[config.mk]
export PLATFORM = ihp-sg13g2
export DESIGN_NAME = uart_tx_frame
export DESIGN_NICKNAME = d
export VERILOG_FILES = /design/src/rtl/uart_pkg.sv /design/src/rtl/uart_tx_baud_cnt.sv /design/src/rtl/uart_tx_frame.sv
export SDC_FILE = /design/constraint.sdc
export NUM_CORES = 1
export LEC_CHECK = 0
export ABC_AREA = 1
export ABC_CLOCK_PERIOD_IN_PS = 3200
export BUFFER_PORTS_ARGS = -buffer_cell sg13g2_buf_2
export CAP_MARGIN = 20
export CORE_UTILIZATION = 35
export CTS_CLUSTER_SIZE = 4
export DETAILED_ROUTE_END_ITERATION = 8
export PLACE_DENSITY_LB_ADDON = 0.2
export SLEW_MARGIN = 20
export SYNTH_ARGS = -nofsm -noshare
export SYNTH_HDL_FRONTEND = slang
export SYNTH_SLANG_ARGS = --single-unit
[constraint.sdc]
create_clock -name CLK -period 3.2 [get_ports CLK]
set_clock_uncertainty 0.15 [all_clocks]
set_input_delay 0.48 -clock CLK [delete_from_list [all_inputs] [get_ports CLK]]
set_output_delay 0.48 -clock CLK [all_outputs]
set_load 0.02 [all_outputs]
[src/rtl/uart_pkg.sv]
// uart_pkg: frame state encoding and parity-type constants shared by the UART TX and RX paths.
package uart_pkg;

    typedef enum logic [2:0] {
        IDLE,
        START,
        DATA,
        PARITY,
        STOP
    } uart_state_e;

    localparam logic PAR_EVEN = 1'b0;
    localparam logic PAR_ODD  = 1'b1;

endpackage

[src/rtl/uart_tx_baud_cnt.sv]
// uart_tx_baud_cnt: per-bit edge counter; bit_done pulses on the last of prescale cycles (0 means 64).
module uart_tx_baud_cnt (
    input  logic       CLK,
    input  logic       RST,
    input  logic       en,
    input  logic [5:0] prescale,
    output logic       bit_done
);

    logic [5:0] cnt_q;

    // 6-bit wraparound makes prescale=0 compare against 63, i.e. 64 cycles per bit
    assign bit_done = en && (cnt_q == prescale - 6'd1);

    always_ff @(posedge CLK or posedge RST) begin
        if (RST)
            cnt_q <= 6'd0;
        else
            cnt_q <= (!en || bit_done) ? 6'd0 : cnt_q + 6'd1;
    end

endmodule

[src/rtl/uart_tx_frame.sv]
// uart_tx_frame: UART transmitter framing start, LSB-first data, optional parity and stop bits.
module uart_tx_frame
    import uart_pkg::*;
#(
    parameter int DATA_WIDTH = 8
) (
    input  logic                  CLK,
    input  logic                  RST,
    input  logic [5:0]            prescale,
    input  logic [DATA_WIDTH-1:0] P_DATA,
    input  logic                  DATA_VALID,
    input  logic                  PAR_EN,
    input  logic                  PAR_TYP,
    output logic                  TX_OUT,
    output logic                  busy
);

    localparam int CW = (DATA_WIDTH > 1) ? $clog2(DATA_WIDTH) : 1;

    uart_state_e           state_q;
    logic [CW-1:0]         bit_cnt_q;
    logic [DATA_WIDTH-1:0] data_q;
    logic [DATA_WIDTH-1:0] data_nx;
    logic                  par_q;
    logic                  par_en_q;
    logic [5:0]            pre_q;
    logic                  bit_done;

    // data is shifted out so the next bit is always at index 0
    assign data_nx = data_q >> 1;

    uart_tx_baud_cnt u_baud (
        .CLK      (CLK),
        .RST      (RST),
        .en       (state_q != IDLE),
        .prescale (pre_q),
        .bit_done (bit_done)
    );

    always_ff @(posedge CLK or posedge RST) begin
        if (RST) begin
            state_q   <= IDLE;
            TX_OUT    <= 1'b1;
            busy      <= 1'b0;
            bit_cnt_q <= '0;
            data_q    <= '0;
            par_q     <= 1'b0;
            par_en_q  <= 1'b0;
            pre_q     <= 6'd0;
        end else begin
            case (state_q)
                IDLE: if (DATA_VALID) begin
                    state_q  <= START;
                    TX_OUT   <= 1'b0;
                    busy     <= 1'b1;
                    data_q   <= P_DATA;
                    par_q    <= (PAR_TYP == PAR_EVEN) ? ^P_DATA : ~^P_DATA;
                    par_en_q <= PAR_EN;
                    pre_q    <= prescale;
                end
                START: if (bit_done) begin
                    state_q   <= DATA;
                    TX_OUT    <= data_q[0];
                    bit_cnt_q <= '0;
                end
                DATA: if (bit_done) begin
                    if (bit_cnt_q == CW'(DATA_WIDTH - 1)) begin
                        state_q <= par_en_q ? PARITY : STOP;
                        TX_OUT  <= par_en_q ? par_q : 1'b1;
                    end else begin
                        bit_cnt_q <= bit_cnt_q + 1'b1;
                        data_q    <= data_nx;
                        TX_OUT    <= data_nx[0];
                    end
                end
                PARITY: if (bit_done) begin
                    state_q <= STOP;
                    TX_OUT  <= 1'b1;
                end
                STOP: if (bit_done) begin
                    state_q <= IDLE;
                    busy    <= 1'b0;
                end
                default: begin
                    state_q <= IDLE;
                    TX_OUT  <= 1'b1;
                    busy    <= 1'b0;
                end
            endcase
        end
    end

endmodule
==> results of run 1 <==
[report_power, final]
part           total (mW)  internal (mW)  switching (mW)
logic               0.439          0.175           0.264
registers           0.778          0.717          0.0616
clock network       0.191          0.104          0.0861
total                1.41          0.996           0.412
[how the worst max path moves through the flow]
stage                endpoint  slack (ps)  cells after the start
floorplan              TX_OUT        1840                      1
detailed placement  data_q[7]        1430                     11
global route        data_q[7]        1200                     11
global placement    data_q[6]        1490                     11
finish              data_q[7]        1420                     11
CTS                 data_q[7]        1420                     11
[sequential cells by signal (all words and copies together) (netlist names)]
signal,cells
par_q,1
data_q,8
state_q,3
busy,1
par_en_q,1
u_baud.cnt_q,6
TX_OUT,1
bit_cnt_q,3
pre_q,6
[worst register-to-register path, stage delays in order (launching register included)]
cell	delay (ps)
sg13g2_dfrbpq_1	220
sg13g2_nor2_2	100
sg13g2_nand3_1	180
sg13g2_nand3_1	100
sg13g2_nand2_2	60
sg13g2_nor2_2	70
sg13g2_nand2_2	80
sg13g2_o21ai_1	190
sg13g2_buf_1	190
sg13g2_buf_1	180
sg13g2_nand2_1	80
sg13g2_o21ai_1	40
[final cells by class]
type / count / area, um2
fillers: 566 / 5130
repair buffers: 30 / 254
flip-flops and latches: 30 / 1470
clock inverters: 2 / 10.9
clock buffers: 9 / 131
inverters: 32 / 181
multi-input cells: 157 / 1400
[cell families after synthesis]
group	synth area share [%]
compound gates	10.2
xor+xnor	5.97
buf+inv	9.07
flops	46.5
mux	1.15
simple gates	27.1
[layout by cell type, fill, tap and decap left out, types with 4 or more instances in the layout]
cell type	netlist	routed
sg13g2_nand2b_1	5	5
sg13g2_inv_1	28	30
sg13g2_nand2_2	4	4
sg13g2_dfrbpq_1	30	30
sg13g2_nor2_2	5	5
sg13g2_nand3_1	13	13
sg13g2_nor3_1	5	5
sg13g2_nand2_1	40	40
sg13g2_buf_4	1	9
sg13g2_buf_2	0	20
sg13g2_o21ai_1	18	18
sg13g2_buf_1	1	10
sg13g2_a21oi_1	16	16
sg13g2_xnor2_1	10	10
sg13g2_nor2_1	32	32
sg13g2_inv_2	4	4
[routing by layer]
metal | global-route usage, % | share of wire, %
Metal5 | 0 | 0
Metal4 | 0 | 0.67
Metal3 | 7.25 | 48
Metal2 | 9.66 | 51
==> impl_results.rst, run 1 <==
.. list-table::
   :header-rows: 1

   * - Metric
     - Value
   * - Number of gates resized after cts
     - 0
   * - Worst hold stages
     - 2
   * - Placed cell areas
     - around 3300 um2
   * - Pin count of the biggest net entering global routing
     - 9
   * - Number of cell instances on the worst register-to-register path
     - 11
   * - Width of the die
     - 130 um
   * - Measured slew at the worst slew-check pin
     - approximately 240 ps
   * - Setup repair after global routing missed its margin
     - false
   * - Number of buffers added by the clock tree synthesis step
     - 9
   * - Family with the most delay on the worst path
     - simple AND/OR/NAND/NOR gates
   * - Final hold violation count
     - 0
   * - Crit Path Category
     - flip-flop to flip-flop
   * - DRC violations left
     - 0
   * - Reg-to-reg critical path startpoint
     - pre_q[1]
   * - Starting utilization of the core area
     - around 37%
   * - Die footprint
     - around 17000 um2
   * - Area share of the largest cell type after synthesis
     - between 40 and 50%
   * - Share of post-route cells with drive strength above 1
     - ~16%
   * - Post-synthesis cell area
     - 3160 um2
   * - Number of clock sinks
     - 30
   * - Synthesized area per cell
     - between 10 and 15 um2
   * - Die Height
     - 130 um
   * - Routed wire length
     - around 4.6 mm
   * - Number of register bits inferred by synthesis
     - 30
   * - CP arrival
     - ~1700 ps
   * - H-tree levels
     - 3
   * - Type of the worst min-delay path
     - flip-flop to flip-flop
   * - Critical path's slowest cell
     - sg13g2_dfrbpq_1
   * - Drt initial violations
     - 56
   * - Vias per std cell
     - roughly 5.3
   * - Combined buffer and inverter count along the critical path
     - 2
   * - Setup crit end kind
     - flip-flop
   * - Syn_nets
     - between 200 and 250
   * - # IOs
     - 21
   * - Largest voltage drop on the vdd net
     - a little under 5 mV
   * - Number of nets at the end of the flow
     - about 280
   * - Well Taps
     - 0
   * - Startpoint type of the worst setup path
     - flip-flop
   * - HPWL Detailed
     - around 3.7 mm
   * - Largest fanout on the critical path
     - 8
   * - Cell count after synthesis
     - between 200 and 250
   * - Hold Path Origin
     - par_q
   * - Final core utilization
     - 40.2%
   * - Inserted Diodes
     - 0
   * - GR Util All Layers
     - 4.16%
   * - Top FF cell, synth
     - sg13g2_dfrbpq_1
   * - Hold path endpoint
     - par_q
   * - Sum of Metal4 wire segment lengths after detailed routing
     - between 30 and 40 um
   * - Number of max-slew violations in the final report
     - 0
   * - Post-synthesis sequential area ratio
     - about 46%
   * - First element of the critical path
     - pre_q[1]
   * - Std-Cell Rows
     - 24
   * - Clock period minus worst slack
     - roughly 1800 ps
   * - Final worst setup slack
     - approximately 1400 ps
   * - Number of instances in the placed design
     - ~250
   * - Global-route wire length before repair
     - 7.84 mm
   * - Most area-consuming cells after synthesis
     - sg13g2_dfrbpq_1 46%, sg13g2_nand2_1 9.2%, sg13g2_nor2_1 7.3%
   * - Final Instance Area
     - between 3000 and 4000 um2
   * - Overflow after GRT
     - 0
   * - Synth cell types
     - 22
   * - CTS Hold Buffers Added
     - 0
   * - Post-CTS Setup Bufs
     - 0
   * - Leading post-synthesis cells by instance count
     - 40 x sg13g2_nand2_1, 32 x sg13g2_nor2_1, 30 x sg13g2_dfrbpq_1, 28 x sg13g2_inv_1, 18 x sg13g2_o21ai_1
   * - Pins over their fanout limit
     - 0
   * - Flop2flop setup slack
     - roughly 1400 ps
   * - Metal3 Routed Length
     - 2.21 mm
   * - Reg-to-reg endpoint
     - data_q[7]
   * - Worst-path cell chain
     - nor2_2 > nand3_1 > nand3_1 > nand2_2 > nor2_2 > nand2_2 > o21ai_1 > buf_1 > buf_1 > nand2_1 > o21ai_1
   * - Number of max-capacitance violations reported
     - 0
   * - Layout Area Growth over Synthesis
     - 9.18%
   * - Antenna violations before repair
     - 0
   * - Total power after layout
     - 1.41 mW
   * - Most repeated cell in the gate-level netlist after synthesis
     - sg13g2_nand2_1
   * - Tightest slew margin relative to the limit
     - between 90% and 100%
   * - Req. time, crit path
     - between 3000 and 4000 ps
   * - Core ar.
     - between 8000 and 9000 um2
   * - Router iterations before antenna repair
     - 4
   * - Status
     - finished, final reports clean
   * - Wire length per cell after detailed routing
     - about 18 um
   * - Routed length on Metal2
     - 2.38 mm
   * - Power density over the cells
     - approximately 400 nW/um2
   * - Final estimated routing congestion in global placement
     - roughly 0.48
   * - Yosys top cell by area
     - sg13g2_dfrbpq_1
   * - Static power due to leakage
     - 329 nW
   * - Cell Count, Final, Fillers Out
     - 260
   * - Via count
     - roughly 1400
   * - Largest stage delay, worst path
     - roughly 220 ps
   * - Clock-pin slew of the registers on the worst-case setup and hold paths
     - 40 ps
   * - Root buffer cell
     - sg13g2_buf_4
   * - Period Utilization, post-route
     - 55.5%
   * - Clock network latency to the later pin of the worst-skew pair
     - between 200 and 250 ps
   * - Via count of the first global-routing pass
     - 1468
   * - Final ANT Viol Nets
     - 0
   * - Post-Route Setup TNS
     - 0 ps
   * - Achievable Freq
     - 563 MHz
   * - Clock tree buffer depth
     - 2
   * - Number of warnings issued by yosys
     - 1
   * - Count of input and output buffers
     - 20
   * - Worst slack after detailed placement
     - about 1400 ps
   * - TritonCTS clock tree
     - done
   * - Count of final setup violators
     - 0
   * - Worst hold slack across all endpoints
     - 145 ps
(Power assumes the default switching activity.)
==> run 2: changes to the inputs <==
ABC_AREA = 0   (was 1)
ABC_CLOCK_PERIOD_IN_PS = 1500   (was 3200)
clock period = 1.5 ns   (was 3.2 ns; I/O delays follow)
==> run 2 against run 1 <==
Compared with the run above: sequential power up 38%; global-route usage grew 0.57 points; clock power grew 120%; routed wire length up 12%; largest cell class unchanged.
==> impl_results.rst, run 2 <==
.. list-table::
   :header-rows: 1

   * - Metric
     - Value
   * - Setup repair after global routing missed its margin
     - true
   * - Number of fill cells
     - 512 (-9.5%)
   * - Pin count of the biggest net entering global routing
     - 9 (unchanged)
   * - Cell count after synthesis
     - 162 (-28%)
   * - Count of input and output buffers
     - 20 (unchanged)
   * - Post-synthesis cell area
     - 2980 um2 (-5.9%)
   * - Post-Route Setup TNS
     - 0 ps (unchanged)
   * - Layout Area Growth over Synthesis
     - 17.9%
   * - Number of max-capacitance violations reported
     - 0 (unchanged)
   * - Core ar.
     - 8320 um2 (-3.0%)
   * - Static power due to leakage
     - 317 nW (-3.4%)
   * - Root buffer cell
     - sg13g2_buf_4
   * - Type of the worst min-delay path
     - input pin to flip-flop
   * - Most area-consuming cells after synthesis
     - sg13g2_dfrbpq_1 49%, sg13g2_mux2_1 15%, sg13g2_xnor2_1 5.9%
   * - Yosys top cell by area
     - sg13g2_dfrbpq_1
   * - Achievable Freq
     - 686 MHz (+22%)
   * - Clock tree buffer depth
     - 2 (unchanged)
   * - Req. time, crit path
     - 1450 ps (-1690 ps)
   * - H-tree levels
     - 3 (unchanged)
   * - Routed wire length
     - 5.16 mm (+12%)
   * - Share of post-route cells with drive strength above 1
     - 23.6% (+7.4 points)
   * - Via count of the first global-routing pass
     - 1331 (-9.3%)
   * - Number of buffers added by the clock tree synthesis step
     - 9 (unchanged)
   * - Final estimated routing congestion in global placement
     - 0.474 (-2.3%)
   * - Global-route wire length before repair
     - 7.99 mm (+1.9%)
   * - Well Taps
     - 0 (unchanged)
   * - Number of nets at the end of the flow
     - 231 (-17%)
   * - Registers with the most flip-flops
     - data_q (8), pre_q (6), u_baud.cnt_q (6)
   * - Starting utilization of the core area
     - 35.8% (-1.1 points)
   * - Period Utilization, post-route
     - 97.2% (+42 points)
   * - Inserted Diodes
     - 0 (unchanged)
   * - Largest voltage drop on the vdd net
     - 3.48 mV (-29%)
   * - Leading post-synthesis cells by instance count
     - 30 x sg13g2_dfrbpq_1, 24 x sg13g2_mux2_1, 12 x sg13g2_xnor2_1, 11 x sg13g2_nor2_1, 10 x sg13g2_nand2_1
   * - Clock-pin slew of the registers on the worst-case setup and hold paths
     - 40 ps (about the same)
   * - Drt initial violations
     - 58 (+3.6%)
   * - Power density over the cells
     - 440 nW/um2 (+7.9%)
   * - Setup crit end kind
     - flip-flop
   * - Vias per std cell
     - 6.25 (+18%)
   * - Tightest slew margin relative to the limit
     - 90.7% (+0.15 points)
   * - Final hold violation count
     - 0 (unchanged)
   * - GR Util All Layers
     - 4.73% (+0.57 points)
   * - Post-synthesis sequential area ratio
     - 49.4% (+2.9 points)
   * - Crit Path Category
     - flip-flop to flip-flop
   * - Width of the die
     - 127 um (-2.2%)
   * - Die Height
     - 127 um (-2.2%)
   * - Worst hold slack across all endpoints
     - 48.4 ps (-96.4 ps)
   * - Highest-count cells in the layout ignoring fill and taps
     - 25 x sg13g2_dfrbpq_1, 25 x sg13g2_buf_2, 24 x sg13g2_mux2_1
   * - Via count
     - 1325 (-3.9%)
   * - Clock period minus worst slack
     - 1460 ps (-319 ps)
   * - Router iterations before antenna repair
     - 5 (+1)
   * - TritonCTS clock tree
     - done
   * - Overflow after GRT
     - 0 (unchanged)
   * - # IOs
     - 21 (unchanged)
   * - Number of flip-flops in the largest register
     - 8 (unchanged)
   * - Number of register bits inferred by synthesis
     - 30 (unchanged)
   * - CP arrival
     - 1410 ps (-300 ps)
   * - Measured slew at the worst slew-check pin
     - 234 ps (-3.78 ps)
   * - Synthesized area per cell
     - 18.4 um2 (+30%)
   * - Count of final setup violators
     - 0 (unchanged)
   * - Most repeated cell in the gate-level netlist after synthesis
     - sg13g2_dfrbpq_1
   * - Sum of Metal4 wire segment lengths after detailed routing
     - 155 um (+400%)
   * - Top FF cell, synth
     - sg13g2_dfrbpq_1
   * - Wire length per cell after detailed routing
     - 24.3 um (+37%)
   * - Antenna violations before repair
     - 0 (unchanged)
   * - Final ANT Viol Nets
     - 0 (unchanged)
   * - Startpoint type of the worst setup path
     - flip-flop
   * - Die footprint
     - 16200 um2 (-4.3%)
   * - Status
     - finished, final reports clean
   * - Register with the most flip-flops
     - data_q
   * - HPWL Detailed
     - 3.90 mm (+4.9%)
   * - Syn_nets
     - 181 (-26%)
   * - Clock network latency to the later pin of the worst-skew pair
     - 220 ps (about the same)
   * - Routed length on Metal2
     - 2.84 mm (+19%)
   * - Std-Cell Rows
     - 24 (unchanged)
   * - Number of clock sinks
     - 30 (unchanged)
   * - Pins over their fanout limit
     - 0 (unchanged)
   * - Area share of the largest cell type after synthesis
     - 49.4% (+2.9 points)
   * - Number of max-slew violations in the final report
     - 0 (unchanged)
   * - Synth cell types
     - 27 (+23%)
   * - DRC violations left
     - 0 (unchanged)
   * - Metal3 Routed Length
     - 2.17 mm (-2.0%)
   * - Largest fanout on the critical path
     - 7 (-1)
   * - Number of warnings issued by yosys
     - 1 (unchanged)
   * - Final core utilization
     - 42.2% (+2.0 points)
## run 2: changes by cell type after synthesis, moves of 5 or more
cell            previous run  this run
sg13g2_nand2_1            40        10
sg13g2_o21ai_1            18         7
sg13g2_mux2_1              2        24
sg13g2_nor2_1             32        11
sg13g2_nor2_2              5         0
sg13g2_a21oi_1            16         8
sg13g2_nand4_1             0         5
sg13g2_nand3_1            13         5
sg13g2_inv_1              28         9
## run 2: timing repair
| item | CTS | global route |
|---|---|---|
| gates resized for setup | 0 | 14 |
| setup buffers | 0 | 3 |
| hold buffers | 0 | 0 |
| setup endpoints to repair | 0 | 16 |
## run 2: layout make-up
class	count	area [um2]	area share [%]
multi-input cells	116	1440	41.0
clock inverters	2	10.9	0.310
repair buffers	46	403	11.5
flip-flops and latches	30	1480	42.1
inverters	9	49.0	1.40
clock buffers	9	131	3.72
## run 2: final timing paths
path                          start   endpoint  slack (ps)  cells after the start
setup reg to reg           pre_q[3]  data_q[4]          40                      8
hold / removal               PAR_EN   par_en_q          50                      2
hold reg to reg               par_q      par_q         140                      2
setup / recovery           pre_q[3]  data_q[4]          40                      8
min in group asynchronous       RST      par_q         240                      2
max in group asynchronous       RST       busy         660                      3
## run 2: routing by layer
| layer | GRT usage, % | vias to the layer above | share of wire [%] |
|---|---|---|---|
| Metal1 | - | 682 | - |
| Metal3 | 7.39 | 41 | 42 |
| Metal2 | 12.1 | 602 | 55 |
| Metal4 | 0 | 0 | 3.0 |
| Metal5 | 0 | - | 0 |
## run 2: through the flow
step	setup slack [ps]	instance area, um2	power, mW	instances
after global placement	-5.09	3280	1.14	198
final	41.9	3510	1.54	212
after CTS	1.43	3420	1.56	209
after global routing	-50.6	3510	1.60	212
after detailed placement	19.7	3280	1.14	198
after floorplan	166	2980	1.11	162
## run 2: worst max-delay path, stage by stage (launching register included)
cell and delay (ps):
sg13g2_dfrbpq_2 200, sg13g2_xor2_1 160, sg13g2_mux2_1 190, sg13g2_a21o_2 150, sg13g2_buf_1 80, sg13g2_nand4_1 50
sg13g2_and2_2 120, sg13g2_buf_8 90, sg13g2_mux2_1 150
## run 2: where the power goes
part	internal [mW]	switching [mW]
Clock	0.223	0.190
Sequential	1.06	0.00365
Combinational	0.0351	0.0302
## run 2: cell families (layout without fill, tap and decap cells)
kind of cell | count (synthesis) | after routing | synth area share (%)
and+or+nand+nor | 54 | 54 | 16.5
DFF | 30 | 30 | 49.4
muxes | 24 | 24 | 14.6
AOI/OAI and AO/OA | 21 | 21 | 7.19
xor gates and xnor gates | 17 | 17 | 8.29
buffers and inverters | 16 | 66 | 3.96
==> run 3: changes to the inputs <==
CORE_MARGIN = 22   (was unset)
CTS_BUF_LIST = sg13g2_buf_16   (was unset)
SYNTH_HIERARCHICAL = 1   (was unset)
==> run 3 against run 2 <==
Compared with the run above: the run now ends with setup timing unresolved; core utilization grew 4.3 points; register-to-register slack worse by 210 ps; cell count increased by 17%; total power rose by 48%; hold slack better by 61 ps; die area increased by 18%; critical path depth grew 2; fmax fell by 12%; routed wire length increased by 1.6%; setup slack got worse by 210 ps; cell area up 13%; via count grew 3.8%; critical endpoint is now state_q[0]; largest power group is now clock; highest routed layer unchanged.
==> impl_results.rst, run 3 <==
.. list-table::
   :header-rows: 1

   * - Metric
     - Value
   * - Overflow after GRT
     - 0 (unchanged)
   * - Crit Path Category
     - flip-flop to flip-flop
   * - Clock period minus worst slack
     - 1670 ps (+208 ps)
   * - Wire length per cell after detailed routing
     - 21.2 um (-13%)
   * - H-tree levels
     - 3 (unchanged)
   * - Worst slack after detailed placement
     - -217 ps (-236 ps)
   * - Die Height
     - 138 um (+8.8%)
   * - Pins over their fanout limit
     - 0 (unchanged)
   * - Static power due to leakage
     - 310 nW (-2.3%)
   * - Clock tree buffer depth
     - 2 (unchanged)
   * - CP arrival
     - 1550 ps (+140 ps)
   * - Type of the worst min-delay path
     - input pin to flip-flop
   * - Top FF cell, synth
     - sg13g2_dfrbpq_1
   * - Std-Cell Rows
     - 24 (unchanged)
   * - Global-route wire length before repair
     - 8.83 mm (+10%)
   * - Router iterations before antenna repair
     - 3 (-2)
   * - Number of max-slew violations in the final report
     - 0 (unchanged)
   * - TritonCTS clock tree
     - done
   * - Final hold violation count
     - 0 (unchanged)
   * - Tightest slew margin relative to the limit
     - 89.8% (-0.90 points)
   * - Number of warnings issued by yosys
     - 4 (+3)
   * - Number of clock sinks
     - 30 (unchanged)
   * - Number of register bits inferred by synthesis
     - 30 (unchanged)
   * - Width of the die
     - 138 um (+8.8%)
   * - Cell Count, Final, Fillers Out
     - 247 (+17%)
   * - Largest voltage drop on the vdd net
     - 4.35 mV (+25%)
   * - Register with the most flip-flops
     - data_q
   * - Post-synthesis cell area
     - 3120 um2 (+4.7%)
   * - Clock-pin slew of the registers on the worst-case setup and hold paths
     - 20 ps (-20 ps)
   * - Startpoint type of the worst setup path
     - flip-flop
   * - Die footprint
     - 19100 um2 (+18%)
   * - Cell count after synthesis
     - 182 (+12%)
   * - Area share of the largest cell type after synthesis
     - 47.2% (-2.2 points)
   * - Setup crit end kind
     - flip-flop
   * - Total power after layout
     - 2.28 mW (+48%)
   * - Number of nets at the end of the flow
     - 262 (+13%)
   * - Root buffer cell
     - sg13g2_buf_16
   * - GR Util All Layers
     - 4.09% (-0.64 points)
   * - Achievable Freq
     - 600 MHz (-12%)
   * - Most repeated cell in the gate-level netlist after synthesis
     - sg13g2_dfrbpq_1
   * - Number of flip-flops in the largest register
     - 8 (unchanged)
   * - Period Utilization, post-route
     - 111% (+14 points)
   * - Highest-count cells in the layout ignoring fill and taps
     - 30 x sg13g2_buf_1, 28 x sg13g2_dfrbpq_1, 25 x sg13g2_buf_2
   * - Starting utilization of the core area
     - 36.5% (+0.72 points)
   * - # IOs
     - 21 (unchanged)
   * - Clock network latency to the later pin of the worst-skew pair
     - 160 ps (-60 ps)
   * - Antenna violations before repair
     - 0 (unchanged)
   * - Vias per std cell
     - 5.57 (-11%)
   * - Setup repair after global routing missed its margin
     - true
   * - Layout Area Growth over Synthesis
     - 27.4%
   * - Routed wire length
     - 5.24 mm (+1.6%)
   * - Req. time, crit path
     - 1390 ps (-60 ps)
   * - Final estimated routing congestion in global placement
     - 0.503 (+6.2%)
   * - Well Taps
     - 0 (unchanged)
   * - Most common library cell in the layout ignoring fill and taps
     - sg13g2_buf_1
   * - Core ar.
     - 8530 um2 (+2.6%)
   * - Measured slew at the worst slew-check pin
     - 256 ps (+22.6 ps)
   * - Syn_nets
     - 201 (+11%)
   * - Pin count of the biggest net entering global routing
     - 9 (unchanged)
   * - Yosys top cell by area
     - sg13g2_dfrbpq_1
   * - Count of input and output buffers
     - 20 (unchanged)
   * - Power density over the cells
     - 574 nW/um2 (+31%)
   * - Most area-consuming cells after synthesis
     - sg13g2_dfrbpq_1 47%, sg13g2_xnor2_1 6.5%, sg13g2_nor2_1 6.3%
   * - HPWL Detailed
     - 3.94 mm (+1.1%)
   * - Post-synthesis sequential area ratio
     - 47.2% (-2.2 points)
   * - Count of final setup violators
     - 15 (+15)
   * - Worst hold slack across all endpoints
     - 109 ps (+60.8 ps)
   * - Synth cell types
     - 29 (+7.4%)
   * - Final worst setup slack
     - -166 ps (-208 ps)
   * - Status
     - complete, but fails checks
   * - Synthesized area per cell
     - 17.1 um2 (-6.8%)
   * - Number of buffers added by the clock tree synthesis step
     - 9 (unchanged)
   * - Number of instances in the placed design
     - 228 (+15%)
   * - Drt initial violations
     - 28 (-52%)
   * - Final ANT Viol Nets
     - 0 (unchanged)
   * - Share of post-route cells with drive strength above 1
     - 27.1% (+3.5 points)
   * - Violations in the final reports
     - setup timing
   * - Leading post-synthesis cells by instance count
     - 30 x sg13g2_dfrbpq_1, 27 x sg13g2_nor2_1, 14 x sg13g2_xnor2_1, 12 x sg13g2_inv_1, 12 x sg13g2_o21ai_1
   * - DRC violations left
     - 0 (unchanged)
   * - Final core utilization
     - 46.5% (+4.3 points)
   * - Number of max-capacitance violations reported
     - 0 (unchanged)
   * - Via count
     - 1375 (+3.8%)
   * - Largest fanout on the critical path
     - 3 (-4)
   * - Inserted Diodes
     - 0 (unchanged)
   * - Via count of the first global-routing pass
     - 1490 (+12%)
   * - Registers with the most flip-flops
     - data_q (8), pre_q (6), u_baud/cnt_q (6)
run 3: timing repair:
action | CTS | global route
setup buffers | 5 | 0
gates resized for setup | 8 | 11
hold endpoints to repair | 0 | 0
pin swaps | 7 | 7
endpoints found under the setup margin | 16 | 22
hold buffers | 0 | 0
run 3: per-stage QoR:
step                      instance area (um2)  setup TNS [ps]
after floorplan                          3130            -971
after global placement                   3420           -1570
after detailed placement                 3420           -2690
after CTS                                3920           -1910
after global routing                     3970           -4010
final                                    3970           -1840
run 3: worst paths after layout:
| path | start | depth (start not counted) | end | slack [ps] |
|---|---|---|---|---|
| min reg2reg | par_q | 2 | par_q | 130 |
| max reg2reg | pre_q[0] | 10 | state_q[0] | -170 |
| max | pre_q[0] | 10 | state_q[0] | -170 |
| max in group asynchronous | RST | 3 | data_q[5] | 600 |
| min in group asynchronous | RST | 2 | u_baud/cnt_q[1] | 250 |
| min | P_DATA[7] | 3 | data_q[7] | 110 |
run 3: kinds of logic after synthesis:
kind of cell           synth area share [%]
AO/OA/AOI/OAI                          7.63
XOR/XNOR                               8.85
buffers and inverters                  6.29
flip-flops                             47.2
multiplexers                           5.94
AND/OR/NAND/NOR                        24.1
run 3: layout make-up:
| class | instances | area [um2] |
|---|---|---|
| fill | 523 | 4570 |
| multi-input combinational | 134 | 1530 |
| sequential | 30 | 1470 |
| timing repair buffer | 56 | 459 |
| clock buffer | 9 | 408 |
| inverter | 12 | 67.1 |
| clock inverter | 6 | 32.7 |
run 3: metal layers:
metal   vias up  routed length (um)  share of wire (%)  global-route usage [%]
Metal5        -                   0                  0                       0
Metal3        4                2530                 48                    7.11
Metal2      605                2700                 52                    9.50
Metal1      766                   -                  -                       -
Metal4        0                  11               0.21                       0
run 3: power by group:
part           total, mW  switching [mW]  internal, mW
registers           1.04               0          1.04
clock network       1.19           0.304         0.881
logic             0.0551          0.0283        0.0268
run 3: worst max-delay path, cell delays in order (launching register included):
cell and delay, ps:
sg13g2_dfrbpq_2 180, sg13g2_nor4_2 190, sg13g2_buf_1 110, sg13g2_nor2_1 30
sg13g2_a22oi_1 80, sg13g2_a221oi_1 130, sg13g2_buf_2 120, sg13g2_buf_1 90
sg13g2_a221oi_1 160, sg13g2_and2_1 140, sg13g2_mux2_2 180
